<file path="src/rtl/sixbit_result_bcd.sv">
// Sequential signed-binary to two-digit BCD converter for the divider result.
// Magnitude is converted by shift-add-3, one bit per clock; sign and error flag travel alongside.
module sixbit_result_bcd #(
   parameter int WIDTH = 6
) (
   input  logic             clk,
   input  logic             rst,
   input  logic             start,
   input  logic [WIDTH-1:0] value,
   input  logic             err_in,
   output logic             busy,
   output logic             done,
   output logic             neg,
   output logic [3:0]       tens,
   output logic [3:0]       ones,
   output logic             err_out
);

   // Two BCD digits only cover magnitudes up to 99, so WIDTH must stay within 2..7.
   generate
      if (WIDTH < 2 || WIDTH > 7) begin : g_bad_width
         $error("sixbit_result_bcd: WIDTH must be in 2..7");
      end
   endgenerate

   localparam int CNT_W = $clog2(WIDTH);

   typedef enum logic [1:0] {IDLE, SHIFT, DONE} state_t;

   state_t                  state;
   logic        [WIDTH-1:0] mag;
   logic        [7:0]       bcd;
   logic                    sign;
   logic        [CNT_W-1:0] count;

   logic signed [WIDTH-1:0] sval;
   logic        [WIDTH-1:0] abs_val;
   logic        [7:0]       bcd_adj;
   logic        [7:0]       bcd_nxt;
   logic        [WIDTH-1:0] mag_nxt;

   function automatic logic [3:0] add3(input logic [3:0] d);
      return (d >= 4'd5) ? d + 4'd3 : d;
   endfunction

   // The most negative input wraps to 2^(WIDTH-1), which is exactly its unsigned magnitude.
   always_comb begin
      sval    = value;
      abs_val = sval[WIDTH-1] ? -sval : sval;
      bcd_adj = {add3(bcd[7:4]), add3(bcd[3:0])};
      bcd_nxt = {bcd_adj[6:0], mag[WIDTH-1]};
      mag_nxt = {mag[WIDTH-2:0], 1'b0};
   end

   always_ff @(posedge clk or posedge rst) begin
      if (rst) begin
         state   <= IDLE;
         busy    <= 1'b0;
         done    <= 1'b0;
         neg     <= 1'b0;
         tens    <= 4'd0;
         ones    <= 4'd0;
         err_out <= 1'b0;
         mag     <= '0;
         bcd     <= '0;
         sign    <= 1'b0;
         count   <= '0;
      end else begin
         case (state)
            IDLE: begin
               done <= 1'b0;
               if (start) begin
                  busy <= 1'b1;
                  if (err_in) begin
                     state   <= DONE;
                     done    <= 1'b1;
                     neg     <= 1'b0;
                     tens    <= 4'd0;
                     ones    <= 4'd0;
                     err_out <= 1'b1;
                  end else begin
                     state <= SHIFT;
                     mag   <= abs_val;
                     sign  <= value[WIDTH-1];
                     bcd   <= '0;
                     count <= CNT_W'(WIDTH - 1);
                  end
               end
            end
            SHIFT: begin
               bcd   <= bcd_nxt;
               mag   <= mag_nxt;
               count <= count - 1'b1;
               // Final shift: publish the fully shifted digits so they appear in the done cycle.
               if (count == '0) begin
                  state   <= DONE;
                  done    <= 1'b1;
                  neg     <= sign;
                  tens    <= bcd_nxt[7:4];
                  ones    <= bcd_nxt[3:0];
                  err_out <= 1'b0;
               end
            end
            DONE: begin
               done  <= 1'b0;
               busy  <= 1'b0;
               state <= IDLE;
            end
            default: state <= IDLE;
         endcase
      end
   end

endmodule
</file>
<file path="config.mk">
export PLATFORM = ihp-sg13g2
export DESIGN_NAME = sixbit_result_bcd
export DESIGN_NICKNAME = d
export VERILOG_FILES = /design/src/rtl/sixbit_result_bcd.sv
export SDC_FILE = /design/constraint.sdc
export NUM_CORES = 1
export LEC_CHECK = 0
export ABC_AREA = 1
export BUFFER_PORTS_ARGS = -buffer_cell sg13g2_buf_4
export CAP_MARGIN = 10
export CORE_MARGIN = 22
export CORE_UTILIZATION = 50
export CTS_CLUSTER_DIAMETER = 50
export DETAILED_ROUTE_END_ITERATION = 8
export PLACE_DENSITY_LB_ADDON = 0.05
export RECOVER_POWER = 25
export SKIP_LAST_GASP = 1
export SLEW_MARGIN = 15
export SYNTH_ARGS = -nofsm -noshare
export SYNTH_HDL_FRONTEND = slang
export SYNTH_SLANG_ARGS = --single-unit
</file>
<file path="constraint.sdc">
create_clock -name clk -period 1 [get_ports clk]
set_input_delay 0.05 -clock clk [delete_from_list [all_inputs] [get_ports clk]]
set_output_delay 0.05 -clock clk [all_outputs]
set_load 0.005 [all_outputs]
</file>
==> impl_metrics.yaml, run 1 <==
power:
  p_total_mw: 4.70
  switching_share_pct: 26.1
  p_seq_share_pct: 57.6
  powerDensity_nw_per_um2: 1440
  leakage_nw: 147
  pwr-share-comb_pct: 29.2
  p_sw_mw: 1.23
  max-vdd-ir-drop_mv: 10.9
  p_int_mw: 3.47
  clkPwrFrac_pct: 13.2
die:
  chipWidth_um: 118
  rows: 19
  die_h_um: 118
  top_level_ports: 22
  core_um2: 5310
  die_area_um2: 13900
  tapCellCount: 0
  initial_core_util_pct: 51.6
grt:
  grt_pass1_vias: 1286
  grt_antenna_before_repair: 0
  grt_max_degree: 9
  grtUsageTotal_pct: 5.22
  grt_pass1_wl_um: 7960
  grt-ovfl-total: 0
setup_path:
  critPathMaxFanout: 8
  worst_ep_arrival_time_ns: 1.03
  worstReg2RegStart: "state[0]$_DFFE_PP0P_"
  rrSetupSlack_ns: 0.07
  r2r-end: "ones[3]$_DFFE_PP0P_"
  worstSetupStartpointType: "register"
  crit_path_end_kind: "register"
  worst_r2r_path_depth: 6
  cp.required_ns: 1.09
  critPathKind: "reg2reg"
timing:
  worstMarginPinSlew_ns: 0.239
  clock_skew_ns: 0.00322
  hold_slack_ns: 0.0358
  hold_viol: 0
  period_share_pct: 93.2
  rsz0062_at_grt: "true"
  slew_headroom_pct: 90.5
  setup_viol: 0
  drv_fanout: 0
  final.min_clock_period_ns: 0.932
  clock.fmax_ghz: 1.07
  final_max_slew_viol_count: 0
  setup_tns_ns: 0
clock_tree:
  cts_hold_buf: 0
  clock_path_buffers: 2
  cts_root_buffer: "buf_4"
  cts.sinks: 32
  clock_latency_ns: 0.22
  cts_tree: "done"
  cts-buffers-inserted: 9
  clk_pin_slew_ns: 0.04
  htree_levels: 3
min_path:
  hold_path.class: "in2reg"
  min_path_cells: 3
  hold_path_end: "mag[0]$_DFFE_PP0P_"
  min-delay-start: "value[0]"
finish:
  nets: 223
  layout-drive-gt1-share_pct: 21.3
  fin_cells: 211
  syn_to_final_growth_pct: 19.1
  diodes: 0
  finish.instance_area_um2: 3260
placed_design:
  place.port_buffers: 21
  dp_hpwl_um: 3610
  gp_congestion: 0.520
  place_area_um2: 3090
  dp_cells: 199
yosys:
  syn-num-nets: 180
  synthTopCellsByArea: "dfrbpq_1 57%, nand2_1 9.5%, o21ai_1 7.9%"
  yosysTopAreaCell: "dfrbpq_1"
  synth_cells: 170
  synth.yosys.warnings: 1
  synthDistinctLibCells: 21
  synth_top_cell_area_share_pct: 57.2
  synth-seq-cells: 32
  syn_area_per_cell_um2: 16.1
  synth.cell_area_um2: 2740
  yosysSeqAreaShare_pct: 57.2
detailed_routing:
  vias: 1263
  viasPerCell: 5.99
  antenna_left: 0
  drt_pass1_iterations: 4
  finalWirelength_um: 4770
  wl_per_cell_um: 22.6
  drc: 0
  drt-initial-drc-count: 110
flow_run:
  maxCapViolations: 0
status:
  outcome: "finished clean"
-- synth_stat cells, drive strengths merged --
cell type / number
nand2: 37
dfrbpq: 32
inv: 26
o21ai: 24
nor2: 12
nand3: 11
a21oi: 10
buf: 4
xnor2: 4
a22oi: 3
nand3b: 3
nor3: 2
a21o: 1
xor2: 1
-- metrics by stage --
stage,setup WS (ns),util (%)
2_1_floorplan,0.188,-
3_5_place_dp,-0.0153,58.2
5_1_grt,-0.00653,61.5
4_1_cts,0.0274,60.7
3_3_place_gp,0.0492,58.2
6_report,0.0678,61.5
-- final cells by class --
cell class	instances	area (µm²)
multi-input combinational	108	963
clock buffer	9	131
fill	285	2040
inverter	26	152
timing repair buffer	36	446
sequential	32	1570
-- state kept, by name, indices dropped and copies added, names as in the netlist --
| signal | flops |
|---|---|
| mag | 6 |
| bcd | 8 |
| ones | 4 |
| tens | 4 |
| done | 1 |
| state | 2 |
| err_out | 1 |
| sign | 1 |
| busy | 1 |
| count | 3 |
| neg | 1 |
-- critical path, cell delays in order, from the launching register on --
cell      delay [ns]
dfrbpq_2        0.21
inv_4           0.04
nor2_2          0.07
buf_2           0.13
buf_4           0.13
nand3_1         0.14
a21oi_1         0.09
-- kinds of logic (layout without fill, tap and decap cells) --
group | after synthesis | count (layout) | synth area share [%]
DFF | 32 | 32 | 57.2
xor gates and xnor gates | 5 | 5 | 2.65
and+or+nand+nor | 65 | 65 | 19.5
buffers and inverters | 30 | 71 | 7.81
AOI/OAI and AO/OA | 38 | 38 | 12.9
-- worst max path at each step --
| stage | from | end | slack (ns) | cells past startpoint |
|---|---|---|---|---|
| after floorplan | rst | bcd[0]$_DFFE_PP0P_ | 0.19 | 1 |
| after global placement | state[0]$_DFFE_PP0P_ | ones[3]$_DFFE_PP0P_ | 0.05 | 6 |
| after detailed placement | state[0]$_DFFE_PP0P_ | ones[3]$_DFFE_PP0P_ | -0.02 | 6 |
| after CTS | state[0]$_DFFE_PP0P_ | ones[1]$_DFFE_PP0P_ | 0.03 | 7 |
| after global routing | state[0]$_DFFE_PP0P_ | ones[1]$_DFFE_PP0P_ | -0.007 | 7 |
| final | state[0]$_DFFE_PP0P_ | ones[3]$_DFFE_PP0P_ | 0.07 | 6 |
-- power by group through the flow --
stage,sequential (mW),combinational [mW],clock [mW]
after floorplan,2.68,0.822,0
after global placement,2.71,1.30,0
after detailed placement,2.73,1.34,0
after CTS,2.71,1.36,0.636
after global routing,2.76,1.55,0.693
final,2.71,1.37,0.622
-- metal layers --
metal   routed length (µm)  up-vias  global-route usage, %
Metal1                   -      662                      -
Metal2                2440      576                   13.2
Metal3                2200       25                   8.26
Metal4                 132        0                 0.0690
Metal5                   0        -                      0
-- cell usage in the layout, fill, tap and decap left out, drive strengths merged --
cell / n
dfrbpq: 32
nand3: 11
xnor2: 4
dlygate4sd2: 1
nand3b: 3
a21oi: 10
inv: 26
a22oi: 3
o21ai: 24
buf: 44
nand2: 37
xor2: 1
nor3: 2
a21o: 1
nor2: 12
-- what timing repair did --
action	in CTS	in global routing
pin swaps	0	2
gates resized for setup	1	5
setup buffers	0	3
setup endpoints to repair	6	14
Power figures use the tool's default switching activity.
==> run 2, diff against run 1 <==
--- a/config.mk
+++ b/config.mk
@@ -14,7 +14,6 @@
 export DETAILED_ROUTE_END_ITERATION = 8
 export PLACE_DENSITY_LB_ADDON = 0.05
-export RECOVER_POWER = 25
 export SKIP_LAST_GASP = 1
-export SLEW_MARGIN = 15
+export SLEW_MARGIN = 20
 export SYNTH_ARGS = -nofsm -noshare
 export SYNTH_HDL_FRONTEND = slang
==> constraint.sdc (replaced) <==
create_clock -name clk -period 1 [get_ports clk]
set_input_delay 0 -clock clk [delete_from_list [all_inputs] [get_ports clk]]
set_output_delay 0 -clock clk [all_outputs]
set_load 0.005 [all_outputs]
==> run 2 against run 1 <==
Against the previous run:
- critical path depth decreased by 2
- first-iteration DRC count decreased by 7.3%
- register-to-register slack about the same
- sequential share of layout area decreased by 1.5 points
- core utilization increased by 2.0 points
- final cell count increased by 3.3%
- worst hold slack got worse by 0.022 ns
- critical endpoint is now err_out$_DFFE_PP0P_
- largest cell class unchanged
==> impl_metrics.yaml, run 2 (synthesized netlist as in run 1, its figures left out) <==
timing:
  drv_fanout: 0
  period_share_pct: 93.3
  worstMarginPinSlew_ns: 0.238
  final.min_clock_period_ns: 0.933
  clock_skew_ns: 0.00295
  setup_viol: 0
  hold_slack_ns: 0.0134
  slew_headroom_pct: 90.5
  final_max_slew_viol_count: 0
  rsz0062_at_grt: "false"
  clock.fmax_ghz: 1.07
  hold_viol: 0
die:
  die_area_um2: 13900
  die_h_um: 118
  tapCellCount: 0
  core_um2: 5310
  chipWidth_um: 118
  rows: 19
  top_level_ports: 22
  initial_core_util_pct: 51.6
finish:
  layout-drive-gt1-share_pct: 21.6
  syn_to_final_growth_pct: 23.0
  largestRegisters: "bcd: 8 flops, mag: 6 flops"
  largest_register_ff_count: 8
  regMostFlops: "bcd"
  final_common_cell: "nand2_1"
  diodes: 0
  nets: 230
  final_cell_mix: "35 x nand2_1, 31 x buf_4, 30 x dfrbpq_1"
  n_fill_cell: 271
power:
  p_seq_share_pct: 57.1
  leakage_nw: 144
  p_int_mw: 3.51
  pwr-share-comb_pct: 29.8
  switching_share_pct: 26.0
  p_total_mw: 4.74
  powerDensity_nw_per_um2: 1410
  p_sw_mw: 1.23
  max-vdd-ir-drop_mv: 10.9
  clkPwrFrac_pct: 13.1
clock_tree:
  cts_tree: "done"
  cts.sinks: 32
  clk_pin_slew_ns: 0.04
  clock_path_buffers: 2
  htree_levels: 3
  clock_latency_ns: 0.22
  cts-buffers-inserted: 9
  cts_root_buffer: "buf_4"
setup_path:
  critPathKind: "reg2reg"
  worst_ep_arrival_time_ns: 1.02
  worstSetupStartpointType: "register"
  cp.required_ns: 1.09
  crit_path_end_kind: "register"
  critPathMaxFanout: 5
grt:
  grtUsageTotal_pct: 5.28
  grt_max_degree: 9
  grt_pass1_vias: 1308
  grt_antenna_before_repair: 0
  grt_pass1_wl_um: 8060
  grt-ovfl-total: 0
min_path:
  hold_path.class: "in2reg"
placed_design:
  dp_hpwl_um: 3610
  place.port_buffers: 21
  gp_congestion: 0.520
detailed_routing:
  wl_per_cell_um: 22.0
  vias: 1280
  antenna_left: 0
  drc: 0
  drt_pass1_iterations: 4
  viasPerCell: 5.87
  finalWirelength_um: 4800
  drt-initial-drc-count: 102
flow_run:
  maxCapViolations: 0
status:
  outcome: "finished clean"
-- run 2: cell type report --
class                   instances  area [µm²]  area share (%)
inverters                      26         152            4.52
repair buffers                 43         553            16.4
clock buffers                   9         131            3.88
flip-flops and latches         32        1570            46.6
multi-input cells             108         963            28.6
-- run 2: worst max-delay path: stages (launching register included) --
cell	delay, ns
dfrbpq_2	0.21
nor2_1	0.06
nand3_1	0.09
dlygate4sd3_1	0.40
o21ai_1	0.04
-- run 2: per-layer routing --
| metal | routed length [µm] | up-vias | share of wire [%] | track usage, % |
|---|---|---|---|---|
| Metal4 | 125 | 0 | 2.6 | 0.0690 |
| Metal1 | - | 676 | - | - |
| Metal3 | 2230 | 22 | 46 | 8.34 |
| Metal2 | 2450 | 582 | 51 | 13.3 |
| Metal5 | 0 | - | 0 | 0 |
-- run 2: what timing repair did --
action	in CTS	in global routing
resized for setup	1	7
hold buffers	5	0
setup buffers	0	5
pin swaps	0	4
hold endpoints to repair	4	0
endpoints found under the setup margin	6	15
-- run 2: final timing paths --
kind                                        to  cells after the start                 start  slack, ns
setup / recovery           err_out$_DFFE_PP0P_                      4  state[1]$_DFFE_PP0P_       0.07
max in group asynchronous  tens[3]$_DFFE_PP0P_                      3                   rst       0.56
hold reg to reg             mag[0]$_DFFE_PP0P_                      2    mag[0]$_DFFE_PP0P_       0.29
min in group asynchronous   mag[3]$_DFFE_PP0P_                      2                   rst       0.13
hold / removal              mag[3]$_DFFE_PP0P_                      3              value[3]       0.01
setup reg to reg           err_out$_DFFE_PP0P_                      4  state[1]$_DFFE_PP0P_       0.07
-- run 2: metrics by stage --
stage               cell area (µm²)  std cells  worst slack (ns)  utilization (%)  setup TNS, ns
global route                   3370        218           0.00485             63.5              0
CTS                            3310        213            0.0121             62.3              0
floorplan                      2740        170             0.191                -              0
global placement               3090        199            0.0492             58.2              0
finish                         3370        218            0.0674             63.5              0
detailed placement             3090        199           -0.0153             58.2        -0.0188
-- run 2: power groups by stage --
stage	Sequential (mW)	Combinational, mW	Clock, mW
2_1_floorplan	2.68	0.822	0
3_3_place_gp	2.71	1.30	0
3_5_place_dp	2.73	1.34	0
4_1_cts	2.71	1.37	0.636
5_1_grt	2.76	1.59	0.693
6_report	2.71	1.41	0.620
